**config.mk**
```make
export PLATFORM = asap7
export DESIGN_NAME = placar_bcd
export DESIGN_NICKNAME = d
export VERILOG_FILES = /design/src/rtl/placar_bcd.sv
export SDC_FILE = /design/constraint.sdc
export NUM_CORES = 1
export LEC_CHECK = 0
export ABC_AREA = 1
export ABC_CLOCK_PERIOD_IN_PS = 585
export BUFFER_PORTS_ARGS = -buffer_cell BUFx4_ASAP7_75t_R
export CORE_ASPECT_RATIO = 1.25
export CORE_MARGIN = 0.5
export CORE_UTILIZATION = 59
export CORNER = WC
export DETAILED_ROUTE_END_ITERATION = 6
export PLACE_DENSITY = 0.81
export RECOVER_POWER = 100
export REMOVE_ABC_BUFFERS = 1
export SYNTH_ARGS = -nofsm -noshare
export SYNTH_HDL_FRONTEND = slang
export SYNTH_SLANG_ARGS = --single-unit
```
**constraint.sdc**
```tcl
# times in ps, capacitances in fF
create_clock -name clk -period 585 [get_ports clk]
set_input_delay 0 -clock clk [delete_from_list [all_inputs] [get_ports clk]]
set_output_delay 0 -clock clk [all_outputs]
set_load 10 [all_outputs]
```
**src/rtl/placar_bcd.sv**
```systemverilog
// -----------------------------------------------------------------------------
// placar_bcd -- two-digit BCD score accumulator for one scoreboard team.
//
// Converts debounced +1/+2/+3 button presses, a single-level undo and a clear
// into a saturating 00..99 score. Adds and undos are applied one point per
// clock, so no binary-to-BCD conversion is needed.
//
// Ports:
//   clk       in   system clock, rising edge
//   rst_n     in   asynchronous active-low reset
//   btn_p1    in   add 1 point (level, debounced, synchronous)
//   btn_p2    in   add 2 points
//   btn_p3    in   add 3 points
//   btn_undo  in   remove the points applied by the most recent addition
//   btn_clr   in   clear score to 00 (acts in any state)
//   unidade   out  BCD units digit
//   dezena    out  BCD tens digit
//   busy      out  registered, high while an add/undo sequence runs
//   sat       out  high once an addition has been clipped at 99
// -----------------------------------------------------------------------------
module placar_bcd (
   input  logic       clk,
   input  logic       rst_n,
   input  logic       btn_p1,
   input  logic       btn_p2,
   input  logic       btn_p3,
   input  logic       btn_undo,
   input  logic       btn_clr,
   output logic [3:0] unidade,
   output logic [3:0] dezena,
   output logic       busy,
   output logic       sat
);

   typedef enum logic [1:0] {
      IDLE = 2'd0,
      INC  = 2'd1,
      DEC  = 2'd2
   } state_t;

   state_t     r_state;
   logic [1:0] r_pend;
   logic [1:0] r_last;
   logic [3:0] r_uni;
   logic [3:0] r_dez;
   logic       r_busy;
   logic       r_sat;

   // Previous button levels, ordered {clr, undo, p3, p2, p1}. Resetting them
   // to 1 suppresses a phantom event for a button held through reset.
   logic [4:0] r_prev;
   logic [4:0] w_btn;
   logic [4:0] w_ev;

   assign w_btn = {btn_clr, btn_undo, btn_p3, btn_p2, btn_p1};
   assign w_ev  = w_btn & ~r_prev;

   logic w_at99;
   assign w_at99 = (r_uni == 4'd9) && (r_dez == 4'd9);

   always_ff @(posedge clk or negedge rst_n) begin
      if (!rst_n) begin
         r_state <= IDLE;
         r_pend  <= 2'd0;
         r_last  <= 2'd0;
         r_uni   <= 4'd0;
         r_dez   <= 4'd0;
         r_busy  <= 1'b0;
         r_sat   <= 1'b0;
         r_prev  <= 5'b11111;
      end else begin
         r_prev <= w_btn;
         if (w_ev[4]) begin
            // Clear wins everywhere and aborts any sequence in flight.
            r_state <= IDLE;
            r_pend  <= 2'd0;
            r_last  <= 2'd0;
            r_uni   <= 4'd0;
            r_dez   <= 4'd0;
            r_busy  <= 1'b0;
            r_sat   <= 1'b0;
         end else begin
            case (r_state)
               IDLE: begin
                  if (w_ev[3]) begin
                     // Undo with nothing recorded is a no-op.
                     if (r_last != 2'd0) begin
                        r_pend  <= r_last;
                        r_last  <= 2'd0;
                        r_sat   <= 1'b0;
                        r_state <= DEC;
                        r_busy  <= 1'b1;
                     end
                  end else if (w_ev[2]) begin
                     r_pend  <= 2'd3;
                     r_last  <= 2'd0;
                     r_state <= INC;
                     r_busy  <= 1'b1;
                  end else if (w_ev[1]) begin
                     r_pend  <= 2'd2;
                     r_last  <= 2'd0;
                     r_state <= INC;
                     r_busy  <= 1'b1;
                  end else if (w_ev[0]) begin
                     r_pend  <= 2'd1;
                     r_last  <= 2'd0;
                     r_state <= INC;
                     r_busy  <= 1'b1;
                  end
               end
               INC: begin
                  if (w_at99) begin
                     // Clip: remaining points are discarded, last keeps only
                     // what was actually applied.
                     r_sat   <= 1'b1;
                     r_pend  <= 2'd0;
                     r_state <= IDLE;
                     r_busy  <= 1'b0;
                  end else begin
                     if (r_uni == 4'd9) begin
                        r_uni <= 4'd0;
                        r_dez <= r_dez + 4'd1;
                     end else begin
                        r_uni <= r_uni + 4'd1;
                     end
                     r_last <= r_last + 2'd1;
                     r_pend <= r_pend - 2'd1;
                     if (r_pend == 2'd1) begin
                        r_state <= IDLE;
                        r_busy  <= 1'b0;
                     end
                  end
               end
               DEC: begin
                  // Undo only removes applied points, so 00 is never crossed.
                  if (r_uni == 4'd0) begin
                     r_uni <= 4'd9;
                     r_dez <= r_dez - 4'd1;
                  end else begin
                     r_uni <= r_uni - 4'd1;
                  end
                  r_pend <= r_pend - 2'd1;
                  if (r_pend == 2'd1) begin
                     r_state <= IDLE;
                     r_busy  <= 1'b0;
                  end
               end
               default: begin
                  r_state <= IDLE;
                  r_pend  <= 2'd0;
                  r_busy  <= 1'b0;
               end
            endcase
         end
      end
   end

   assign unidade = r_uni;
   assign dezena  = r_dez;
   assign busy    = r_busy;
   assign sat     = r_sat;

endmodule

```
==> impl_metrics.py, run 1 <==
metrics = {
    "run_status": {
        "status": "complete, no violations",
    },
    "power": {
        "ir_drop_mv": 3.022,
        "cellPowerDensity_mw_per_mm2": 8168,
        "power_leakage_nw": 253.7,
        "power_uw": 218.7,
    },
    "worst_setup_path": {
        "crit_buf_inv": 1,
        "cp.required_ps": 652,
        "path_common_cell": "NAND2x1",
        "endpoint_kind": "flip-flop",
        "crit_path_max_incr_delay_ps": 132,
        "slowest_stage": "DFFASRHQNx1",
        "worstSetupPathType": "reg2reg",
        "cp_top_family": "simple AND/OR/NAND/NOR gates",
        "path_cells": "INVx1 > NOR2x2 > NAND2x1 > OAI21x1 > NAND2x1 > AOI21x1 > NAND2x1 > OAI21x1",
        "startpoint_type": "flip-flop",
        "critPathArrivalTime_ps": 564,
        "crit_fanout": 6,
    },
    "timing": {
        "grt_setup_unrepaired": "false",
        "tightest_slew_ps": 153.2,
        "fmax_mhz": 2010,
        "post-route-period-util_pct": 85.04,
        "slew_headroom_pct": 52.13,
        "fin_crit_ps": 497.5,
        "hold_viol_final": 0,
        "slew_violations": 0,
        "setup-violations-final": 0,
        "setup-tns-final_ps": 0,
        "final.setup_skew_ps": 7.028,
    },
    "floorplanning": {
        "core_um2": 36.45,
        "fp-row-count": 25,
        "dieArea_um2": 50.66,
        "initial_core_util_pct": 60.48,
        "die_h_um": 7.834,
        "die_width_um": 6.467,
        "io_pins": 17,
    },
    "synth": {
        "ys_top_cells_by_count": "NAND2x1, DFFASRHQNx1, INVx1",
        "synth_seq_cells": 21,
        "synthDistinctLibCells": 27,
        "synthArstFlopShare_pct": 100.0,
        "synth.largest_area_cell": "DFFASRHQNx1",
        "ys_warn_count": 1,
        "synth_flop_cell": "DFFASRHQNx1",
        "synthCells": 171,
        "syn_avg_cell_area_um2": 0.1289,
        "yosysMostFrequentCell": "NAND2x1",
        "synthesis.area_um2": 22.05,
        "synthDominantCellAreaShare_pct": 36.11,
        "synthTopCellsByArea": "DFFASRHQNx1, NAND2x1, OAI21x1",
        "ys_seq_area_share_pct": 36.11,
    },
    "placed_design": {
        "place_area_um2": 25.68,
        "port_buffers": 16,
        "gp_congestion": 0.4921,
        "dp_hpwl_um": 281.4,
    },
    "drt": {
        "drc_errors": 0,
        "ant_nets": 0,
        "drtIter0Drc": 25,
        "via_per_inst": 5.504,
        "wirelength_um": 370,
        "drt_pass1_iterations": 2,
        "vias": 1519,
        "detail_route.wl_per_cell_um": 1.341,
    },
    "clock_network": {
        "clockBufferDepth": 2,
        "cts_root_buf": "BUFx2",
        "tritoncts": "done",
        "path_clk_slew_ps": 55,
        "cts_setup_buffers": 0,
        "worstSkewPairLatency_ps": 69,
        "cts_sinks": 21,
        "cts_buffers": 3,
        "htreeDepth": 1,
        "cts_resized": 0,
    },
    "finish": {
        "final_area_um2": 26.77,
        "area_growth_pct": 21.43,
        "fill_cells": 220,
        "drive_gt1_share_pct": 26.99,
        "num_antenna_cells": 0,
        "layout.nets": 235,
    },
    "global_route": {
        "grt_max_degree": 22,
        "grt_usage_pct": 10.21,
        "grt_pass1_wl_um": 657,
        "overflow": 0,
        "grt_pass1_vias": 1564,
    },
    "min_path": {
        "min_path_type": "in2reg",
    },
    "run": {
        "drv_cap": 0,
    },
}
layout make-up:
| cell class | instances | area [µm²] | area share (%) |
|---|---|---|---|
| repair buffers | 35 | 2.785 | 10.40 |
| tie cells | 21 | 0.9185 | 3.431 |
| inverters | 28 | 1.298 | 4.847 |
| clock buffers | 4 | 0.2916 | 1.089 |
| multi-input cells | 117 | 12.06 | 45.04 |
| well taps | 50 | 1.458 | 5.447 |
| flip-flops and latches | 21 | 7.961 | 29.74 |
metrics by stage:
stage / utilization [%] / setup WS [ps] / hold slack, ps / cells
detailed placement: 70.44 / 130.9 / 19.56 / 254
CTS: 74.84 / 127.6 / 12.76 / 276
finish: 73.44 / 87.51 / 14.64 / 276
global route: 73.44 / 62.52 / 12.32 / 276
global placement: 70.44 / 139.2 / 19.42 / 254
floorplan: - / 115.6 / -42.84 / 187
power breakdown:
group	switching, mW	internal (mW)	leakage, nW
sequential	0.0158	0.0434	46.2
combinational	0.0906	0.0534	204
clock	0.00973	0.00543	3.77
total	0.116	0.102	254
layout by cell type (no fill, tap or decap), types with 3 or more instances in the layout:
master       instances
NOR3x1               3
XOR2x2               4
DFFASRHQNx1         21
BUFx4                8
AND3x1               4
TIEHIx1             21
OAI21x1             17
AND2x2              10
BUFx2               31
NAND2x1             33
AO21x1               8
OR3x1                7
INVx1               25
NOR2x1              16
AOI21x1              3
cells by family after synthesis:
family / synth area share (%)
simple gates: 32.47
flops: 36.11
compound gates: 18.45
other cells: 0.1984
fa+ha+maj: 0.9259
xor+xnor: 3.638
buf+inv: 8.201
flip-flops by register name (all words and copies together) (netlist names):
name     cells
unidade      4
r_last       2
dezena       4
sat          1
r_prev       5
r_pend       2
r_state      2
busy         1
timing repair:
item,CTS,global route
hold buffers,18,0
endpoints found under the hold margin,27,0
endpoints found under the setup margin,0,0
worst reg2reg max path, stage delays in order (launching register included):
cell         delay, ps
DFFASRHQNx1        132
INVx1               72
NOR2x2              34
NAND2x1             38
OAI21x1             35
NAND2x1             63
AOI21x1             60
NAND2x1             40
OAI21x1             21
final timing paths:
kind                             from         to  slack [ps]  depth (start not counted)
min in group asynchronous       rst_n  r_pend[0]          20                          4
max reg2reg                unidade[2]  dezena[0]          88                          8
max                        unidade[2]  dezena[0]          88                          8
max in group asynchronous       rst_n  r_prev[3]         482                          4
min reg2reg                       sat        sat          87                          1
min                            btn_p2  r_prev[1]          15                          4
layer usage:
metal	wire length, µm	track usage [%]	part of all wire, %	vias to the layer above
M1	-	-	-	621
M2	120	20.56	32	827
M3	217	24.09	59	57
M4	22	1.743	5.9	14
M5	9	2.575	2.4	0
M6	0	0	0	0
M7	0	0	0	-
Note: power is estimated with default switching activity, not from simulation.
==> run 2, diff against run 1 <==
==> constraint.sdc (replaced) <==
# times in ps, capacitances in fF
create_clock -name clk -period 585 [get_ports clk]
set_input_delay 0 -clock clk [delete_from_list [all_inputs] [get_ports clk]]
set_output_delay 0 -clock clk [all_outputs]
set_load 2 [all_outputs]
==> impl_metrics.py, run 2 (synthesis gave the netlist of run 1 again) <==
metrics = {
    "clock_network": {
        "path_clk_slew_ps": 55,
        "cts_setup_buffers": 0,
        "worstSkewPairLatency_ps": 69,
        "tritoncts": "done",
        "cts_root_buf": "BUFx2",
        "htreeDepth": 1,
        "cts_buffers": 3,
        "cts_resized": 0,
        "clockBufferDepth": 2,
        "cts_sinks": 21,
    },
    "timing": {
        "setup-tns-final_ps": 0,
        "final.setup_skew_ps": 7.036,
        "fmax_mhz": 2010,
        "slew_violations": 0,
        "setup-violations-final": 0,
        "worst_slack_ps": 87.60,
        "hold_viol_final": 0,
        "slew_headroom_pct": 52.12,
        "fin_crit_ps": 497.4,
        "tightest_slew_ps": 153.2,
        "post-route-period-util_pct": 85.03,
        "grt_setup_unrepaired": "false",
    },
    "finish": {
        "area_growth_pct": 22.42,
        "top_register": "r_prev",
        "regArea_um2": 7.961,
        "layout_common_cells": "NAND2x1, INVx1, BUFx2",
        "largest_reg_flops": 5,
        "fill_cells": 214,
        "final_common_cell": "NAND2x1",
        "drive_gt1_share_pct": 26.55,
        "num_antenna_cells": 0,
        "multi_input_comb_area_um2": 12.06,
        "layout.nets": 235,
        "final_area_um2": 26.99,
    },
    "worst_setup_path": {
        "worstSetupPathType": "reg2reg",
        "endpoint_kind": "flip-flop",
        "critPathArrivalTime_ps": 564,
        "crit_fanout": 6,
        "startpoint_type": "flip-flop",
        "cp.required_ps": 652,
    },
    "placed_design": {
        "gp_congestion": 0.4921,
        "port_buffers": 16,
        "dp_hpwl_um": 281.4,
        "place_area_um2": 25.68,
        "pre_cts_ws_ps": 130.9,
    },
    "floorplanning": {
        "initial_core_util_pct": 60.48,
        "core_um2": 36.45,
        "die_width_um": 6.467,
        "die_h_um": 7.834,
        "fp-row-count": 25,
        "io_pins": 17,
        "dieArea_um2": 50.66,
    },
    "drt": {
        "detail_route.wl_per_cell_um": 1.337,
        "drc_errors": 0,
        "wl_m2_um": 120,
        "drtIter0Drc": 25,
        "drt_pass1_iterations": 2,
        "wl_m4_um": 22,
        "via_per_inst": 5.511,
        "vias": 1521,
        "ant_nets": 0,
        "route.m3.wl_um": 217,
        "wirelength_um": 369,
    },
    "power": {
        "power_uw": 202.0,
        "cellPowerDensity_mw_per_mm2": 7483,
        "power_leakage_nw": 263.9,
        "ir_drop_mv": 3.103,
    },
    "global_route": {
        "grt_max_degree": 22,
        "grt_pass1_vias": 1564,
        "grt_usage_pct": 10.21,
        "grt_pass1_wl_um": 657,
        "overflow": 0,
    },
    "min_path": {
        "min_path_type": "in2reg",
    },
    "run": {
        "drv_cap": 0,
    },
    "run_status": {
        "status": "complete, no violations",
    },
}
==> run 2: final cells by class <==
| type | instances | share of cell area, % |
|---|---|---|
| multi-input combinational | 117 | 44.68 |
| tie | 21 | 3.404 |
| sequential | 21 | 29.50 |
| timing repair buffer | 35 | 11.18 |
| clock buffer | 4 | 1.080 |
| inverter | 28 | 4.754 |
| tap | 50 | 5.402 |
==> run 2: timing repair <==
action,4_1_cts,5_1_grt
endpoints found under the setup margin,0,0
hold buffers,18,0
hold endpoints to repair,27,0
==> run 2: final timing paths <==
path | endpoint | depth (start not counted) | slack, ps | startpoint
max | dezena[0] | 8 | 88 | unidade[2]
min | r_prev[1] | 4 | 15 | btn_p2
max reg2reg | dezena[0] | 8 | 88 | unidade[2]
min reg2reg | sat | 1 | 87 | sat
max in group asynchronous | r_prev[3] | 4 | 481 | rst_n
min in group asynchronous | r_pend[0] | 4 | 20 | rst_n
==> run 2: per-layer routing <==
layer | share of wire [%] | global-route usage [%] | vias up
M7 | 0 | 0 | -
M6 | 0 | 0 | 0
M5 | 2.4 | 2.575 | 0
M4 | 6.0 | 1.743 | 14
M3 | 59 | 24.09 | 59
M2 | 33 | 20.56 | 827
M1 | - | - | 621
==> run 2: metrics by stage <==
step	cells	utilization, %	hold WS (ps)
final	276	74.04	14.65
after global routing	276	74.04	12.32
after CTS	276	74.84	12.76
after global placement	254	70.44	19.42
after detailed placement	254	70.44	19.56
after floorplan	187	-	-42.84
==> run 2: critical path, stage by stage (launching register included) <==
cell and delay (ps):
DFFASRHQNx1 132, INVx1 71, NOR2x2 34, NAND2x1 38, OAI21x1 35, NAND2x1 63, AOI21x1 60, NAND2x1 39
OAI21x1 21
==> run 2: report_power, final <==
part           switching [mW]  internal [mW]  leakage [nW]
sequential             0.0156         0.0434          46.2
combinational          0.0715         0.0560           214
clock                 0.00973        0.00543          3.77
==> run 3, diff against run 2 <==
--- a/config.mk
+++ b/config.mk
@@ -5,15 +5,17 @@
 export SDC_FILE = /design/constraint.sdc
 export NUM_CORES = 1
 export LEC_CHECK = 0
-export ABC_AREA = 1
+export ABC_AREA = 0
 export ABC_CLOCK_PERIOD_IN_PS = 585
 export BUFFER_PORTS_ARGS = -buffer_cell BUFx4_ASAP7_75t_R
+export CELL_PAD_IN_SITES_DETAIL_PLACEMENT = 0
+export CELL_PAD_IN_SITES_GLOBAL_PLACEMENT = 1
 export CORE_ASPECT_RATIO = 1.25
 export CORE_MARGIN = 0.5
-export CORE_UTILIZATION = 59
+export CORE_UTILIZATION = 47
 export CORNER = WC
 export DETAILED_ROUTE_END_ITERATION = 6
-export PLACE_DENSITY = 0.81
+export PLACE_DENSITY_LB_ADDON = 0.1
 export RECOVER_POWER = 100
 export REMOVE_ABC_BUFFERS = 1
 export SYNTH_ARGS = -nofsm -noshare
==> impl_metrics.py, run 3 <==
metrics = {
    "run_status": {
        "status": "complete, but fails checks",
        "violations": "negative hold slack",
    },
    "drt": {
        "drc_errors": 0,
        "wirelength_um": 382,
        "drtIter0Drc": 36,
        "ant_nets": 0,
        "detail_route.wl_per_cell_um": 1.516,
        "via_per_inst": 6.083,
        "vias": 1533,
        "drt_pass1_iterations": 4,
    },
    "clock_network": {
        "tritoncts": "done",
        "worstSkewPairLatency_ps": 69,
        "cts_buffers": 3,
        "cts_resized": 0,
        "path_clk_slew_ps": 55,
        "cts_root_buf": "BUFx2",
        "clockBufferDepth": 2,
        "cts_sinks": 21,
        "htreeDepth": 1,
    },
    "global_route": {
        "grt_use_m2_pct": 18.91,
        "grt_pass1_vias": 1500,
        "overflow": 0,
        "grtUsagem4_pct": 1.347,
        "grt_usage_pct": 8.880,
        "globalRoutem3Util_pct": 20.07,
        "grt_max_degree": 22,
        "grt_pass1_wl_um": 662,
        "grt.busiest_layer": "M3",
    },
    "floorplanning": {
        "dieArea_um2": 58.14,
        "die_width_um": 6.921,
        "initial_core_util_pct": 48.46,
        "io_pins": 17,
        "die_h_um": 8.401,
        "core_um2": 42.52,
        "fp-row-count": 27,
    },
    "min_path": {
        "min_path_type": "in2async",
    },
    "timing": {
        "setup-tns-final_ps": 0,
        "setup-violations-final": 0,
        "fmax_mhz": 2059,
        "hold_slack_ps": -1.836,
        "slew_violations": 0,
        "post-route-period-util_pct": 83.03,
        "fin_crit_ps": 485.7,
        "final.setup_skew_ps": 6.029,
        "tightest_slew_ps": 187.1,
        "grt_setup_unrepaired": "false",
        "hold_viol_final": 11,
        "slew_headroom_pct": 41.55,
    },
    "finish": {
        "layout_common_cells": "BUFx2, DFFASRHQNx1, TIEHIx1",
        "largest_reg_flops": 5,
        "num_antenna_cells": 0,
        "top_register": "r_prev",
        "final_common_cell": "BUFx2",
        "instances_no_fill": 252,
        "area_growth_pct": 23.28,
        "layout.nets": 207,
        "drive_gt1_share_pct": 39.90,
    },
    "synth": {
        "ys_warn_count": 1,
        "yosysMostFrequentCell": "DFFASRHQNx1",
        "ys_seq_area_share_pct": 38.64,
        "synthTopCellsByArea": "DFFASRHQNx1, AND2x2, AO21x1",
        "syn_avg_cell_area_um2": 0.1383,
        "ys_top_cells_by_count": "DFFASRHQNx1, INVx1, AND2x2, AO21x1, NAND2x1",
        "synth_seq_cells": 21,
        "synth_flop_cell": "DFFASRHQNx1",
        "synthCells": 149,
        "synthArstFlopShare_pct": 100.0,
        "synthDistinctLibCells": 34,
        "synthesis.area_um2": 20.60,
        "synth.largest_area_cell": "DFFASRHQNx1",
        "synthDominantCellAreaShare_pct": 38.64,
    },
    "worst_setup_path": {
        "reg2regPathDepth": 5,
        "startpoint_type": "flip-flop",
        "crit_buf_inv": 0,
        "endpoint_kind": "flip-flop",
        "crit_path_max_incr_delay_ps": 135,
        "critPathArrivalTime_ps": 554,
        "path_cells": "OR2x2 > OR5x1 > AO21x1 > OA211x2 > OA21x2",
        "crit_fanout": 9,
        "cp_top_family": "compound AO/OA/AOI/OAI gates",
        "slowest_stage": "DFFASRHQNx1",
        "r2r-end": "unidade[1]",
        "worstSetupPathType": "reg2reg",
        "rrSetupSlack_ps": 99,
        "rr_startpoint": "unidade[3]",
        "cp.required_ps": 654,
    },
    "placed_design": {
        "port_buffers": 16,
        "place_inst": 231,
        "gp_congestion": 0.5065,
        "dp_hpwl_um": 281.8,
    },
    "power": {
        "power_leakage_nw": 243.2,
        "ir_drop_mv": 2.676,
        "cellPowerDensity_mw_per_mm2": 7502,
        "power_uw": 190.5,
    },
    "run": {
        "drv_cap": 0,
    },
}
[run 3: area by class of cell]
type                            count  area (µm²)
Clock buffer                        4      0.2916
Tie cell                           21      0.9185
Inverter                           18      0.7873
Fill cell                         254       17.12
Tap cell                           54       1.575
Multi-Input combinational cell     98       10.77
Timing Repair Buffer               36       3.091
Sequential cell                    21       7.961
[run 3: worst max path at each step]
stage | from | endpoint | slack, ps | cells past startpoint
global route | unidade[1] | r_pend[1] | 93 | 5
CTS | unidade[3] | unidade[1] | 103 | 5
global placement | unidade[3] | unidade[1] | 111 | 5
finish | unidade[3] | unidade[1] | 99 | 5
floorplan | unidade[0] | unidade[1] | 123 | 5
detailed placement | unidade[3] | unidade[1] | 108 | 5
[run 3: cell families (layout without fill, tap and decap cells)]
logic type               after synthesis  count (layout)  share of synthesized area (%)
AND/OR/NAND/NOR                       49              49                          21.94
AO/OA/AOI/OAI                         43              43                          25.48
flip-flops                            21              21                          38.64
other                                  1              21                         0.2123
XOR/XNOR                               5               5                          3.892
buffers and inverters                 29              58                          8.846
adder cells (fa/ha/maj)                1               1                         0.9908
[run 3: worst register-to-register path: stages, from the launching register on]
cell         delay (ps)
DFFASRHQNx1         135
OR2x2                57
OR5x1                98
AO21x1               77
OA211x2              81
OA21x2               38
[run 3: where the power goes]
part	switching, mW	total (mW)	leakage [nW]	internal, mW
combinational	0.0501	0.114	193	0.0635
sequential	0.0166	0.0613	46.7	0.0447
clock	0.00993	0.0154	3.77	0.00543
total	0.0766	0.191	243	0.114
[run 3: stage by stage]
step / util, % / worst slack (ps) / area [µm²]
after floorplan: - / 123.0 / 20.46
after global placement: 56.17 / 111.3 / 23.88
after detailed placement: 56.17 / 108.5 / 23.88
after CTS: 59.77 / 102.7 / 25.41
after global routing: 59.74 / 92.74 / 25.40
final: 59.74 / 99.27 / 25.40
[run 3: timing repair]
| action | CTS | global route |
|---|---|---|
| endpoints found under the hold margin | 28 | 0 |
| hold buffers | 17 | 0 |
| setup buffers | 0 | 0 |
[run 3: metal layers]
layer / vias up / wire length, µm
M2: 865 / 145
M1: 592 / -
M4: 12 / 18
M3: 64 / 210
M7: - / 0
M5: 0 / 8
M6: 0 / 0
